===== src/rtl/abs_diff_sad.sv =====
// abs_diff_sad: streaming |a-b| with per-frame sum and max over LEN samples.
// A valid/ready input stage feeds a one-pair difference register (stage 1).
// Stage 2 accumulates the sum and tracks the maximum. Each result is held
// in HOLD until the consumer takes it.
// Optional feature macro: ABS_DIFF_SAD_APPROX_EN builds the LSB-truncated
// approximate path and the per-frame mode latch. Without it, only the exact
// difference is built and out_mode is tied to 0.
module abs_diff_sad #(
  parameter  int unsigned W     = 8,
  parameter  int unsigned LEN   = 16,
  parameter  int unsigned L     = 2,
  localparam int unsigned ACC_W = W + $clog2(LEN)
) (
  input  logic             clk,
  input  logic             rst_n,
  input  logic             in_valid,
  output logic             in_ready,
  input  logic [W-1:0]     in_a,
  input  logic [W-1:0]     in_b,
  input  logic             mode,
  output logic             out_valid,
  input  logic             out_ready,
  output logic [ACC_W-1:0] out_sum,
  output logic [W-1:0]     out_max,
  output logic             out_mode
);

  localparam int unsigned CNT_W = $clog2(LEN + 1);
  localparam logic [CNT_W-1:0] CNT_LEN  = CNT_W'(LEN);
  localparam logic [CNT_W-1:0] CNT_LAST = CNT_W'(LEN - 1);

  typedef enum logic [0:0] {
    ACCUM = 1'b0,
    HOLD  = 1'b1
  } state_t;

  state_t             state_q, state_d;
  logic [CNT_W-1:0]   in_cnt_q, in_cnt_d;
  logic [CNT_W-1:0]   acc_cnt_q, acc_cnt_d;
  logic [W-1:0]       d1_q, d1_d;
  logic               d1_v_q, d1_v_d;
  logic [ACC_W-1:0]   acc_q, acc_d;
  logic [W-1:0]       max_q, max_d;
  logic               in_ready_q, in_ready_d;
  logic               out_valid_q, out_valid_d;
  logic [ACC_W-1:0]   out_sum_q, out_sum_d;
  logic [W-1:0]       out_max_q, out_max_d;

  logic               accept_c;
  logic [W-1:0]       d_exact_c;
  logic [W-1:0]       d_c;

  assign accept_c = in_valid && in_ready_q;

  // Exact absolute difference of the incoming pair
  always_comb begin
    d_exact_c = (in_a >= in_b) ? (in_a - in_b) : (in_b - in_a);
  end

`ifdef ABS_DIFF_SAD_APPROX_EN
  logic               mode_lat_q, mode_lat_d;
  logic               out_mode_q, out_mode_d;
  logic               eff_mode_c;
  logic [W-1:0]       a_t_c, b_t_c, d_t_c;

  // Approximate difference on truncated operands; the first pair of a frame
  // uses the live mode, later pairs use the latched frame mode
  always_comb begin
    a_t_c      = in_a >> L;
    b_t_c      = in_b >> L;
    d_t_c      = (a_t_c >= b_t_c) ? (a_t_c - b_t_c) : (b_t_c - a_t_c);
    eff_mode_c = (in_cnt_q == '0) ? mode : mode_lat_q;
    d_c        = eff_mode_c ? (d_t_c << L) : d_exact_c;
  end

  // Frame mode latch and output mode register
  always_comb begin
    mode_lat_d = mode_lat_q;
    out_mode_d = out_mode_q;
    if (accept_c && (in_cnt_q == '0)) begin
      mode_lat_d = mode;
    end
    if ((state_q == ACCUM) && d1_v_q && (acc_cnt_q == CNT_LAST)) begin
      out_mode_d = mode_lat_q;
    end
  end

  // Mode state registers
  always_ff @(posedge clk or negedge rst_n) begin
    if (!rst_n) begin
      mode_lat_q <= 1'b0;
      out_mode_q <= 1'b0;
    end else begin
      mode_lat_q <= mode_lat_d;
      out_mode_q <= out_mode_d;
    end
  end

  assign out_mode = out_mode_q;
`else
  logic unused_c;

  // Exact-only build: mode and the truncation width have no effect
  always_comb begin
    d_c      = d_exact_c;
    unused_c = ^{mode, 1'(L)};
  end

  assign out_mode = 1'b0;
`endif

  // Next-state: stage 1 capture, stage 2 accumulate, frame FSM
  always_comb begin
    state_d     = state_q;
    in_cnt_d    = in_cnt_q;
    acc_cnt_d   = acc_cnt_q;
    d1_d        = d1_q;
    d1_v_d      = accept_c;
    acc_d       = acc_q;
    max_d       = max_q;
    out_valid_d = out_valid_q;
    out_sum_d   = out_sum_q;
    out_max_d   = out_max_q;

    if (accept_c) begin
      d1_d     = d_c;
      in_cnt_d = in_cnt_q + CNT_W'(1);
    end

    case (state_q)
      ACCUM: begin
        if (d1_v_q) begin
          acc_d     = acc_q + ACC_W'(d1_q);
          max_d     = (d1_q > max_q) ? d1_q : max_q;
          acc_cnt_d = acc_cnt_q + CNT_W'(1);
          if (acc_cnt_q == CNT_LAST) begin
            out_sum_d   = acc_d;
            out_max_d   = max_d;
            out_valid_d = 1'b1;
            state_d     = HOLD;
          end
        end
      end
      HOLD: begin
        if (out_valid_q && out_ready) begin
          out_valid_d = 1'b0;
          acc_d       = '0;
          max_d       = '0;
          in_cnt_d    = '0;
          acc_cnt_d   = '0;
          state_d     = ACCUM;
        end
      end
      default: state_d = ACCUM;
    endcase

    // Registered ready: equals the ACCUM/not-full condition of the current state
    in_ready_d = (state_d == ACCUM) && (in_cnt_d != CNT_LEN);
  end

  // State registers
  always_ff @(posedge clk or negedge rst_n) begin
    if (!rst_n) begin
      state_q     <= ACCUM;
      in_cnt_q    <= '0;
      acc_cnt_q   <= '0;
      d1_q        <= '0;
      d1_v_q      <= 1'b0;
      acc_q       <= '0;
      max_q       <= '0;
      in_ready_q  <= 1'b0;
      out_valid_q <= 1'b0;
      out_sum_q   <= '0;
      out_max_q   <= '0;
    end else begin
      state_q     <= state_d;
      in_cnt_q    <= in_cnt_d;
      acc_cnt_q   <= acc_cnt_d;
      d1_q        <= d1_d;
      d1_v_q      <= d1_v_d;
      acc_q       <= acc_d;
      max_q       <= max_d;
      in_ready_q  <= in_ready_d;
      out_valid_q <= out_valid_d;
      out_sum_q   <= out_sum_d;
      out_max_q   <= out_max_d;
    end
  end

  assign in_ready  = in_ready_q;
  assign out_valid = out_valid_q;
  assign out_sum   = out_sum_q;
  assign out_max   = out_max_q;

endmodule


===== config.mk =====
export PLATFORM = ihp-sg13g2
export DESIGN_NAME = abs_diff_sad
export DESIGN_NICKNAME = d
export VERILOG_FILES = /design/src/rtl/abs_diff_sad.sv
export SDC_FILE = /design/constraint.sdc
export NUM_CORES = 1
export LEC_CHECK = 0
export BUFFER_PORTS_ARGS = -buffer_cell sg13g2_buf_2
export CAP_MARGIN = 25
export CORE_ASPECT_RATIO = 0.5
export CORE_UTILIZATION = 64
export DETAILED_ROUTE_END_ITERATION = 12
export GPL_TIMING_DRIVEN = 0
export PLACE_DENSITY = 0.88
export SYNTH_ARGS = -nofsm -noshare
export SYNTH_HDL_FRONTEND = slang
export SYNTH_SLANG_ARGS = --single-unit

===== constraint.sdc =====
create_clock -name clk -period 3 [get_ports clk]
set_input_delay 0.15 -clock clk [delete_from_list [all_inputs] [get_ports clk]]
set_output_delay 0.15 -clock clk [all_outputs]
set_load 0.03 [all_outputs]

Yosys cells after proc, flatten, opt, wreduce, memory -nomap -nowiden
Index checks and enable logic that the tools add are counted.
Storage, ports and cells
  memories kept: 0
  latch bits: 0
  memory bits (read-only): 0
  logic and storage cells: 53
  bits in writable memories: 0
  register bits after elaboration: 62
  output and inout bits: 23
  input bits: 21
Cells by class
  multiplexer cells: 22
  div/mod/pow operators: 0
  equal/unequal tests: 5
  shift-type cells: 0
  $lt $le $gt $ge: 2
  $mul: 0
  bitwise gates (word level): 2
  add/sub/neg operators: 5
  reduce and logical (&&, ||, !) cells: 6
Operators with widths (count)
  2-to-1 mux 8 bit: 4
  2-to-1 mux 5 bit: 5
  2-to-1 mux 12 bit: 2
  case mux 12 bit (2 select lines): 1
  case mux 8 bit (2 select lines): 1
  subtractor 8 bit: 2
  adder 12 x 8 -> 12 bit: 1
  adder 5 x 1 -> 5 bit (second input constant): 2
  case mux 5 bit (2 select lines): 1
  >= comparator 8 bit: 1
  > comparator 8 bit: 1
  2-to-1 mux 1 bit: 6
  AND reduction 3 bit: 2
  equality test 5 x 4 -> 1 bit (second input constant): 1
  inequality test 5 bit (second input constant): 1
  inequality test 2 bit (second input constant): 2
  case mux 1 bit (2 select lines): 2
  logical AND 1 bit: 3
  inequality test 2 x 1 -> 1 bit (second input constant): 1
  inverter 1 bit: 2
  AND reduction 2 bit: 1

Depth between registers and ports, before layout
Gate-level depths: netlist of run 1.
  word-level depth: 6
  depth in mapped cells: 13
  gate-level depth less buffers: 11

Worst setup path before layout of run 1
No wires, ideal clock.
  kind: input -> register
  from: input in_b[1]
  to: register d1_q[5]
  buffers on the path: 1
  data required time: 2.874 ns
  cell stages on the path: 12
  arrival time: 1.492 ns
  setup time: 0.126 ns
  path slack: 1.382 ns
  cell sequence: nand2b_2 a221oi_1 buf_2 o21ai_1 a221oi_1 o21ai_1 nor2_2 or2_1 a221oi_1 nor4_2 xnor2_1 o21ai_1
Between the ends
  longest elaborated chain between the ends: 2
  elaborated cells between the ends (all ways): 4
  those cells by class: 2 x add/sub; 1 x order compare; 1 x mux
RTL lines
  from (decl): line 19  | input logic [W-1:0] in_b,
  subtractor 8 bit or >= comparator 8 bit (tied branches): line 57  | d_exact_c = (in_a >= in_b) ? (in_a - in_b) : (in_b - in_a);
  2-to-1 mux 8 bit *: line 57
  to (signal assigned): line 167  | d1_q <= '0;
  to (signal assigned): line 179  | d1_q <= d1_d;
  to (decl): line 40  | logic [W-1:0] d1_q, d1_d;
Every way passes the cells marked *; elsewhere a longest branch is shown, timed or not.
A chain may end at the register's enable or synchronous reset.

Final worst setup path of run 1
  from: register d1_q[0]
  to: register acc_q[7]
Between the ends
  longest elaborated chain between the ends: 3
RTL lines
  adder 12 x 8 -> 12 bit: line 133  | acc_d = acc_q + ACC_W'(d1_q);
  2-to-1 mux 12 bit: line 132  | if (d1_v_q) begin
  case mux 12 bit (2 select lines): line 130  | case (state_q)
  to (signal assigned): line 169  | acc_q <= '0;
  to (signal assigned): line 181  | acc_q <= acc_d;
  to (decl): line 42  | logic [ACC_W-1:0] acc_q, acc_d;
Every way passes these cells. The select of a mux whose other input is x is not followed.

==> results of run 1 <==
cells by family after synthesis:
group           Yosys count  synth area share, %
simple gates            202                 24.3
flops                    62                 43.8
xor+xnor                 32                 6.70
buf+inv                  56                 5.78
other cells               1                0.105
mux                       7                 1.83
compound gates          123                 17.4
cell usage in the layout, fill, tap and decap left out, drive strengths merged:
| cell type | n |
|---|---|
| inv | 27 |
| nand4 | 5 |
| a21oi | 21 |
| o21ai | 78 |
| or4 | 1 |
| tielo | 1 |
| a21o | 11 |
| nand3b | 1 |
| xor2 | 12 |
| nor3 | 14 |
| xnor2 | 20 |
| mux2 | 7 |
| nor2 | 50 |
| nand2b | 15 |
| nand2 | 67 |
| dfrbpq | 62 |
| a22oi | 6 |
| nand3 | 16 |
| and3 | 2 |
| nor2b | 15 |
| or2 | 6 |
| buf | 116 |
| and2 | 6 |
| nor4 | 4 |
| a221oi | 7 |
per-stage QoR:
stage / instances / worst slack (ns)
after floorplan: 483 / 1.38
after global placement: 521 / 1.14
final: 570 / 0.973
after detailed placement: 551 / 1.06
after global routing: 570 / 0.795
after CTS: 570 / 1.02
metal layers:
metal	track usage, %	up-vias	wire length [microns]
Metal3	14.7	130	5870
Metal2	23.3	1626	6530
Metal4	0.364	6	663
Metal1	-	1848	-
Metal5	0	-	13
area by class of cell:
class	count	area [sq um]	share of cell area, %
plain buffers	31	265	3.21
tie cells	1	7.26	0.0879
clock inverters	2	10.9	0.132
repair buffers	68	562	6.81
multi-input cells	364	3490	42.3
flip-flops and latches	62	3040	36.8
clock buffers	17	749	9.07
inverters	25	136	1.65
where the power goes:
| part | switching [mW] | internal [mW] | total [mW] |
|---|---|---|---|
| Clock | 0.294 | 0.798 | 1.09 |
| Sequential | 0.144 | 1.56 | 1.70 |
| Combinational | 0.756 | 0.478 | 1.23 |
state kept, by name, summed over array words and instances (netlist names), 5 cells and up:
| signal | count |
|---|---|
| acc_q | 12 |
| out_sum | 12 |
| d1_q | 8 |
| max_q | 8 |
| out_max | 8 |
| acc_cnt_q | 5 |
| in_cnt_q | 5 |
worst max-delay path, cell delays in order, from the launching register on:
cell      delay (ns)
dfrbpq_1        0.18
buf_8           0.08
buf_1           0.15
a22oi_1         0.16
nor3_2          0.08
nor3_1          0.10
o21ai_1         0.12
o21ai_1         0.16
nand3_1         0.22
a21oi_2         0.13
o21ai_1         0.11
xnor2_1         0.16
a21o_1          0.15
a21o_1          0.11
worst min path at each step:
stage	endpoint	startpoint
after floorplan	acc_cnt_q[0]	rst_n
after global placement	out_sum[9]	out_sum[9]
after detailed placement	out_sum[9]	out_sum[9]
after CTS	d1_q[6]	in_b[6]
after global routing	d1_q[6]	in_b[6]
final	d1_q[6]	in_b[6]
==> qor.yml, run 1 <==
grt_setup_unrepaired: "no"
post-route-util_pct: 78.3
synth.largest_area_cell: "dfrbpq_1"
r2r_end: "acc_q[7]"
die_h_microns: 109
antenna_found_initial: 0
timing.final.crit_share_pct: 67.6
final.min_clock_period_ns: 2.03
post_drt_wl_per_cell_microns: 22.9
drv_fanout: 1
grt_pass1_vias: 3541
yosysSeqAreaShare_pct: 43.8
place_area_sq_mm: 0.00750
synth.area.top_cells: "dfrbpq_1 (44%), o21ai_1 (10%), nand2_1 (7.0%)"
min_path_cells: 3
grtUsageTotal_pct: 9.33
cts_root_buf: "buf_8"
hp-class: "in -> reg"
ctsHtreeMaxLevel: 4
drc: 0
yosysTopAreaCellShare_pct: 43.8
place_hpwl_mm: 9.67
syn_avg_cell_area_sq_um: 14.4
ys_seq_elements: 62
synthToLayoutAreaGrowth_pct: 19.1
ys.flop_type: "dfrbpq_1"
yosysMostFrequentCell: "o21ai_1"
num-nets-final: 591
path_class: "reg -> reg"
cap_viol_max_count: 0
max_slew.worst_pin.slew_ns: 0.325
skew_ns: 0.0168
reg2reg_slack_ns: 0.97
cts_tree: "built"
grt_start_max_net_pins: 17
clkTransAtPathRegs_ns: 0.03
synth.distinct_cells: 33
diodes: 0
design_area_sq_mm: 0.00826
max_freq_mhz: 493
setup.worst_path.end: "acc_q[7]"
routed_wl_mm: 13.1
post_cts.repair.setup_buffers: 0
violations: "max-fanout violations"
critical_path_required_ns: 3.18
insertion_delay_ns: 0.30
power.density_mw_per_mm2: 488
core_area_sq_mm: 0.0105
drtIter0Drc: 261
clock-sinks: 62
post_cts_resized: 0
finalPower_mw: 4.03
start_util_pct: 65.7
grt_first_pass_wirelength_mm: 21.6
slew-limit-headroom_pct: 87.0
io_buffers: 38
fin_setup_tns_ns: 0
end_kind: "register"
fp.dieW_microns: 182
vias: 3610
place_congestion: 0.485
startpoint: "d1_q[0]"
core.rowCount: 19
netlist_top_cells_count: "o21ai_1 (78), nand2_1 (67), dfrbpq_1 (62)"
synth_fp_nets: 504
drive_gt1_share_pct: 11.9
yosys_warnings: 1
reg2reg_depth: 13
ios: 44
via_per_inst: 6.33
overflow: 0
die_area_sq_mm: 0.0198
power_leakage_nw: 205
cts_buffers: 17
reg2reg_from: "d1_q[0]"
outcome: "finished, violations left"
irDropWorstVdd_mv: 20.3
critPathMaxFanout: 8
finalHoldViolCount: 0
fillCellCount: 446
nWellTaps: 0
setup.worst_path.start_class: "register"
whs_ns: 0.0688
maxSlewViolCount: 0
cp.arrival_ns: 2.21
first_pass_iters: 5
cts.path.max_buffers: 2
hold_buffers: 0
syn_inst: 483
postRouteAntennaNets: 0
syn_area_sq_mm: 0.00693
setup_viol: 0
Power figures use the tool's default switching activity.
==> run 2: changes to the inputs <==
--- a/config.mk
+++ b/config.mk
@@ -5,13 +5,14 @@
 export SDC_FILE = /design/constraint.sdc
 export NUM_CORES = 1
 export LEC_CHECK = 0
+export ABC_AREA = 1
 export BUFFER_PORTS_ARGS = -buffer_cell sg13g2_buf_2
 export CAP_MARGIN = 25
 export CORE_ASPECT_RATIO = 0.5
-export CORE_UTILIZATION = 64
+export CORE_UTILIZATION = 58
 export DETAILED_ROUTE_END_ITERATION = 12
 export GPL_TIMING_DRIVEN = 0
-export PLACE_DENSITY = 0.88
+export PLACE_DENSITY = 0.81
 export SYNTH_ARGS = -nofsm -noshare
 export SYNTH_HDL_FRONTEND = slang
 export SYNTH_SLANG_ARGS = --single-unit
==> constraint.sdc (replaced) <==
create_clock -name clk -period 2 [get_ports clk]
set_input_delay 0.1 -clock clk [delete_from_list [all_inputs] [get_ports clk]]
set_output_delay 0.1 -clock clk [all_outputs]
set_load 0.03 [all_outputs]
==> run 2 against run 1 <==
- the run still ends with max-fanout violations unresolved
- largest power group unchanged
- via count decreased by 18%
- critical path type unchanged
- sequential cell count unchanged
- first-iteration DRC count decreased by 26%
- sequential power increased by 55%
- clock power increased by 50%
- critical path depth decreased by 3
==> qor.yml, run 2 <==
outcome: "finished, violations left"
violations: "max-fanout violations"
slew-limit-headroom_pct: 87.0  # about the same
syn_inst: 435  # -9.9%
cts_root_buf: "buf_8"
first_pass_iters: 4  # -1
overflow: 0  # unchanged
cts.path.max_buffers: 2  # unchanged
num-nets-final: 536  # -9.3%
reg2reg_from: "state_q"
syn_area_sq_mm: 0.00626  # -9.7%
place_ws_ns: 0.0830  # -0.972 ns
irDropWorstVdd_mv: 11.6  # -43%
whs_ns: 0.0784  # +0.00963 ns
cts_buffers: 17  # unchanged
nWellTaps: 0  # unchanged
layout_common_cells: "nand2_1 (84), inv_1 (62), dfrbpq_1 (62)"
core.rowCount: 19  # unchanged
path_delay_family: "buffers and inverters"
die_area_sq_mm: 0.0197  # -0.25%
end_kind: "register"
hold_buffers: 0  # unchanged
power.density_mw_per_mm2: 803  # +65%
reg2reg_slack_ns: 0.17  # -0.80 ns
cp.depth: 10  # -3
start_util_pct: 59.6  # -6.2 points
insertion_delay_ns: 0.29  # about the same
r2r_end: "out_sum[4]"
yosysTopAreaCellShare_pct: 48.5  # +4.7 points
place_hpwl_mm: 8.25  # -15%
finalHoldViolCount: 0  # unchanged
routed_wl_mm: 11.0  # -16%
grt_start_max_net_pins: 17  # unchanged
yosysMostFrequentCell: "nand2_1"
via_per_inst: 5.77  # -8.9%
synth.area.top_cells: "dfrbpq_1 (48%), nand2_1 (9.7%), o21ai_1 (7.7%)"
grt_first_pass_wirelength_mm: 18.3  # -15%
setup.worst_path.end: "out_sum[4]"
synth.largest_area_cell: "dfrbpq_1"
timing.final.crit_share_pct: 91.3  # +24 points
syn_avg_cell_area_sq_um: 14.4  # +0.29%
max_freq_mhz: 548  # +11%
die_h_microns: 108  # -0.12%
cap_viol_max_count: 0  # unchanged
setup.worst_path.start_class: "register"
ctsHtreeMaxLevel: 4  # unchanged
ys.flop_type: "dfrbpq_1"
ys_seq_elements: 62  # unchanged
crit_buf_inv: 7  # +5
drive_gt1_share_pct: 17.3  # +5.4 points
fin_setup_tns_ns: 0  # unchanged
synth.distinct_cells: 27  # -18%
power_leakage_nw: 242  # +18%
drc: 0  # unchanged
critPathMaxFanout: 8  # unchanged
cp_common_cell: "buf_1"
cpMaxStageDelayCell: "buf_1"
maxSlewViolCount: 0  # unchanged
max_slew.worst_pin.slew_ns: 0.326  # +0.00106 ns
antenna_found_initial: 0  # unchanged
yosys_warnings: 1  # unchanged
hp-class: "in -> reg"
io_buffers: 41  # +7.9%
grt_pass1_vias: 3073  # -13%
core_area_sq_mm: 0.0105  # -0.33%
drt-metal2-wl_mm: 5.54  # -15%
drv_fanout: 1  # unchanged
grt_setup_unrepaired: "no"
clkTransAtPathRegs_ns: 0.03  # about the same
synth_fp_nets: 456  # -9.5%
yosysSeqAreaShare_pct: 48.5  # +4.7 points
skew_ns: 0.00367  # -0.0132 ns
post_drt_wl_per_cell_microns: 21.3  # -7.1%
grtUsageTotal_pct: 7.92  # -1.4 points
drtIter0Drc: 194  # -26%
synthToLayoutAreaGrowth_pct: 20.5
setup_viol: 0  # unchanged
setup_ws_ns: 0.175  # -0.798 ns
ios: 44  # unchanged
place_congestion: 0.508  # +4.7%
final_cells: 515  # -9.6%
diodes: 0  # unchanged
cp.arrival_ns: 1.99  # -0.22 ns
critical_path_required_ns: 2.17  # -1.01 ns
routed-wl-metal4_microns: 304  # -54%
vias: 2972  # -18%
post-place-cells: 496  # -10%
post-route-util_pct: 71.8  # -6.5 points
path_class: "reg -> reg"
path_cells: "inv_1 > nand2_1 > inv_1 > buf_1 > nand2_1 > inv_2 > buf_2 > buf_1 > buf_1 > mux2_1"
startpoint: "state_q"
routed-wl-metal3_mm: 5.13  # -13%
reg2reg_depth: 10  # -3
final.min_clock_period_ns: 1.83  # -0.202 ns
fp.dieW_microns: 182  # -0.14%
final_common_cell: "nand2_1"
netlist_top_cells_count: "nand2_1 (84), dfrbpq_1 (62), inv_1 (61)"
cts_tree: "built"
postRouteAntennaNets: 0  # unchanged
clock-sinks: 62  # unchanged
slowest_delay_ns: 0.22  # about the same
==> run 2: changes by cell type after synthesis, moves of 13 or more <==
cell     change
buf_1       -20
nand2_2     +13
o21ai_1     -25
inv_1       +36
nand2_1     +17
==> run 2: through the flow <==
stage	power [mW]	instance area, sq um
5_1_grt	6.39	7540
6_report	6.06	7540
2_1_floorplan	3.88	6260
3_5_place_dp	4.39	6780
3_3_place_gp	4.29	6640
4_1_cts	6.07	7540
==> run 2: worst min-delay path by stage <==
stage | startpoint | endpoint | slack (ns) | cells after the start
after global placement | acc_cnt_q[3] | acc_cnt_q[3] | 0.27 | 2
after global routing | in_valid | d1_q[0] | 0.07 | 3
after detailed placement | acc_cnt_q[3] | acc_cnt_q[3] | 0.28 | 2
after floorplan | rst_n | acc_cnt_q[0] | 0.20 | 0
after CTS | in_valid | d1_q[0] | 0.07 | 3
final | in_valid | d1_q[0] | 0.08 | 3
==> run 2: final cells by class <==
class | instances | area (sq um)
clock inverters | 2 | 10.9
multi-input cells | 298 | 2780
repair buffers | 61 | 519
fillers | 480 | 2970
inverters | 66 | 374
tie cells | 1 | 7.26
clock buffers | 17 | 749
flip-flops and latches | 62 | 3040
plain buffers | 8 | 68.9
==> run 2: worst min-delay path: cells and delay by family <==
kind | cells | cell delay [ns]
and+or+nand+nor | 1 | 0.09
AOI/OAI and AO/OA | 1 | 0.08
buffers and inverters | 1 | 0.06
==> run 2: metal layers <==
metal	share of wire (%)	track usage, %	vias to the layer above
Metal3	47	13.2	56
Metal4	2.8	0	0
Metal1	-	-	1597
Metal5	0	0	-
Metal2	50	19.1	1319
==> run 2: power breakdown <==
part,switching [mW],internal (mW),total [mW]
Combinational,1.12,0.673,1.79
Clock,0.437,1.20,1.63
Sequential,0.229,2.41,2.64
==> run 2: cell families (layout without fill, tap and decap cells) <==
logic type,Yosys count,in the layout,synth area share (%)
muxes,14,14,4.06
other,1,1,0.116
DFF,62,62,48.5
AOI/OAI and AO/OA,87,87,12.9
xor gates and xnor gates,18,18,4.17
buffers and inverters,74,154,7.04
and+or+nand+nor,179,179,23.2
==> run 2: timing repair <==
item / CTS / global route
setup buffers: 0 / 0
hold endpoints to repair: 0 / 0
gates resized for setup: 0 / 2
endpoints found under the setup margin: 0 / 7
==> run 3: changes to the inputs <==
--- a/config.mk
+++ b/config.mk
@@ -9,10 +9,10 @@
 export BUFFER_PORTS_ARGS = -buffer_cell sg13g2_buf_2
 export CAP_MARGIN = 25
 export CORE_ASPECT_RATIO = 0.5
-export CORE_UTILIZATION = 58
+export CORE_UTILIZATION = 63
 export DETAILED_ROUTE_END_ITERATION = 12
 export GPL_TIMING_DRIVEN = 0
-export PLACE_DENSITY = 0.81
+export PLACE_DENSITY = 0.87
 export SYNTH_ARGS = -nofsm -noshare
 export SYNTH_HDL_FRONTEND = slang
 export SYNTH_SLANG_ARGS = --single-unit
==> constraint.sdc (replaced) <==
create_clock -name clk -period 2.2 [get_ports clk]
set_input_delay 0.11 -clock clk [delete_from_list [all_inputs] [get_ports clk]]
set_output_delay 0.11 -clock clk [all_outputs]
set_load 0.03 [all_outputs]
==> run 3 against run 2 <==
- clock skew up 0.0020 ns
- non-clock buffer count up 1
- largest power group unchanged
- via count up 6.8%
- sequential power down 8.7%
- highest routed layer is now Metal5
- the run still ends with max-fanout violations unresolved
- utilization up 7.1 points
- final cell count up 0.19%
- routed wire length up 9.1%
==> qor.yml, run 3 (synthesis gave the netlist of run 2 again) <==
place_congestion: 0.503  # -0.98%
place_area_sq_mm: 0.00679  # +0.11%
clock-sinks: 62  # unchanged
power_leakage_nw: 188  # -22%
grt_start_max_net_pins: 17  # unchanged
path_cells: "inv_1 > nand2_1 > inv_1 > buf_1 > nor2_1 > inv_1 > buf_2 > buf_1 > o21ai_1"
reg2reg_depth: 9  # -1
slowest_delay_ns: 0.30  # +0.08 ns
cpMaxStageDelayCell: "nor2_1"
ios: 44  # unchanged
drive_gt1_share_pct: 17.1  # -0.23 points
fp.dieW_microns: 176  # -3.3%
setup.worst_path.start_class: "register"
final_common_cell: "nand2_1"
timing.final.crit_share_pct: 87.3  # -4.0 points
irDropWorstVdd_mv: 17.9  # +55%
grt_pass1_vias: 3093  # +0.65%
cts.path.max_buffers: 2  # unchanged
fin_setup_tns_ns: 0  # unchanged
outcome: "finished, violations left"
grt_first_pass_wirelength_mm: 19.0  # +3.8%
grt_setup_unrepaired: "no"
core.rowCount: 18  # -1
power.density_mw_per_mm2: 739  # -8.1%
maxSlewViolCount: 0  # unchanged
antenna_found_initial: 0  # unchanged
core_area_sq_mm: 0.00957  # -9.0%
io_buffers: 41  # unchanged
layout_common_cells: "nand2_1 (84), inv_1 (63), dfrbpq_1 (62)"
num-nets-final: 537  # +0.19%
routed_wl_mm: 12.0  # +9.1%
drc: 0  # unchanged
clockPowerShare_pct: 26.7  # -0.2 points
setup.worst_path.end: "acc_q[6]"
final.min_clock_period_ns: 1.92  # +0.0945 ns
critical_path_required_ns: 2.34  # +0.17 ns
swShare_pct: 30.2  # +0.84 points
cp_common_cell: "inv_1"
cts_tree: "built"
hp-class: "in -> reg"
reg2reg_from: "state_q"
synthToLayoutAreaGrowth_pct: 20.5  # about the same
routed-wl-metal4_microns: 665  # +120%
nWellTaps: 0  # unchanged
drtIter0Drc: 238  # +23%
cts_buffers: 17  # unchanged
max_freq_mhz: 521  # -4.9%
grtUsageTotal_pct: 9.10  # +1.2 points
critPathMaxFanout: 8  # unchanged
startpoint: "state_q"
overflow: 0  # unchanged
final_cells: 516  # +0.19%
vias: 3174  # +6.8%
skew_ns: 0.00571  # +0.00204 ns
r2r_end: "acc_q[6]"
first_pass_iters: 4  # unchanged
insertion_delay_ns: 0.29  # about the same
design_area_sq_mm: 0.00755  # about the same
place_hpwl_mm: 8.43  # +2.1%
fillCellCount: 369  # -23%
via_per_inst: 6.15  # +6.6%
ctsHtreeMaxLevel: 4  # unchanged
p_sw_mw: 1.69  # -5.4%
cap_viol_max_count: 0  # unchanged
setup_viol: 0  # unchanged
p_int_mw: 3.89  # -9.1%
hold_buffers: 0  # unchanged
finalPower_mw: 5.58  # -8.0%
drt-metal2-wl_mm: 5.91  # +6.7%
seq_power_share_pct: 43.2  # -0.3 points
die_area_sq_mm: 0.0186  # -5.9%
path_class: "reg -> reg"
die_h_microns: 106  # -2.7%
end_kind: "register"
cts_root_buf: "buf_8"
violations: "max-fanout violations"
routed-wl-metal3_mm: 5.31  # +3.4%
drv_fanout: 1  # unchanged
diodes: 0  # unchanged
cp.arrival_ns: 2.06  # +0.07 ns
post-place-cells: 497  # +0.20%
start_util_pct: 65.5  # +5.9 points
postRouteAntennaNets: 0  # unchanged
reg2reg_slack_ns: 0.28  # +0.11 ns
finalHoldViolCount: 0  # unchanged
clkTransAtPathRegs_ns: 0.03  # about the same
post_drt_wl_per_cell_microns: 23.2  # +8.9%
slew-limit-headroom_pct: 87.5  # +0.46 points
combPwrFrac_pct: 30.1  # +0.6 points
max_slew.worst_pin.slew_ns: 0.315  # -0.0115 ns
[run 3: cell types whose count changed in the layout (fill, tap and decap cells not counted), sizes merged]
| cell | change |
|---|---|
| buf | +1 |
[run 3: power groups by stage]
stage               sequential, mW  combinational (mW)  clock, mW
finish                        2.41                1.68       1.49
global route                  2.44                1.85       1.55
CTS                           2.41                1.66       1.50
detailed placement            2.40                1.59          0
global placement              2.39                1.50          0
floorplan                     2.50                1.02          0
[run 3: area by class of cell]
class / count / area (sq um) / area share (%)
Sequential cell: 62 / 3040 / 40.2
Multi-Input combinational cell: 298 / 2780 / 36.8
Clock buffer: 17 / 749 / 9.93
Timing Repair Buffer: 62 / 526 / 6.97
Inverter: 66 / 372 / 4.93
Buffer: 8 / 68.9 / 0.913
Clock inverter: 2 / 10.9 / 0.144
Tie cell: 1 / 7.26 / 0.0961
[run 3: metrics by stage]
stage          worst slack, ns  util, %  hold slack, ns
4_1_cts                  0.182     78.9          0.0833
3_5_place_dp             0.263     70.9           0.276
6_report                 0.280     78.9          0.0913
5_1_grt                 0.0787     78.9           0.108
2_1_floorplan            0.918        -           0.207
3_3_place_gp             0.641     69.3           0.270
[run 3: worst min-delay path by stage]
stage,from,to,slack (ns),depth (start not counted)
3_5_place_dp,acc_cnt_q[3],acc_cnt_q[3],0.28,2
6_report,in_valid,d1_q[0],0.09,3
2_1_floorplan,rst_n,acc_cnt_q[0],0.21,0
5_1_grt,in_valid,d1_q[0],0.11,3
4_1_cts,in_valid,d1_q[0],0.08,3
3_3_place_gp,acc_cnt_q[3],acc_cnt_q[3],0.27,2
[run 3: worst max-delay path, delay by kind of cell (launching register included)]
kind            cells  cell delay (ns)
simple gates        2             0.45
compound gates      1             0.15
buf+inv             6             0.98
flops               1             0.18
[run 3: what timing repair did]
action | in CTS | in global routing
hold endpoints to repair | 0 | 0
setup buffers | 0 | 0
endpoints found under the setup margin | 0 | 2
resized for setup | 0 | 1
[run 3: per-layer routing]
layer | vias up | track usage, % | share of wire (%)
Metal2 | 1428 | 23.3 | 49
Metal3 | 133 | 14.1 | 44
Metal4 | 11 | 0.178 | 5.6
Metal5 | - | 0 | 0.80
Metal1 | 1602 | - | -
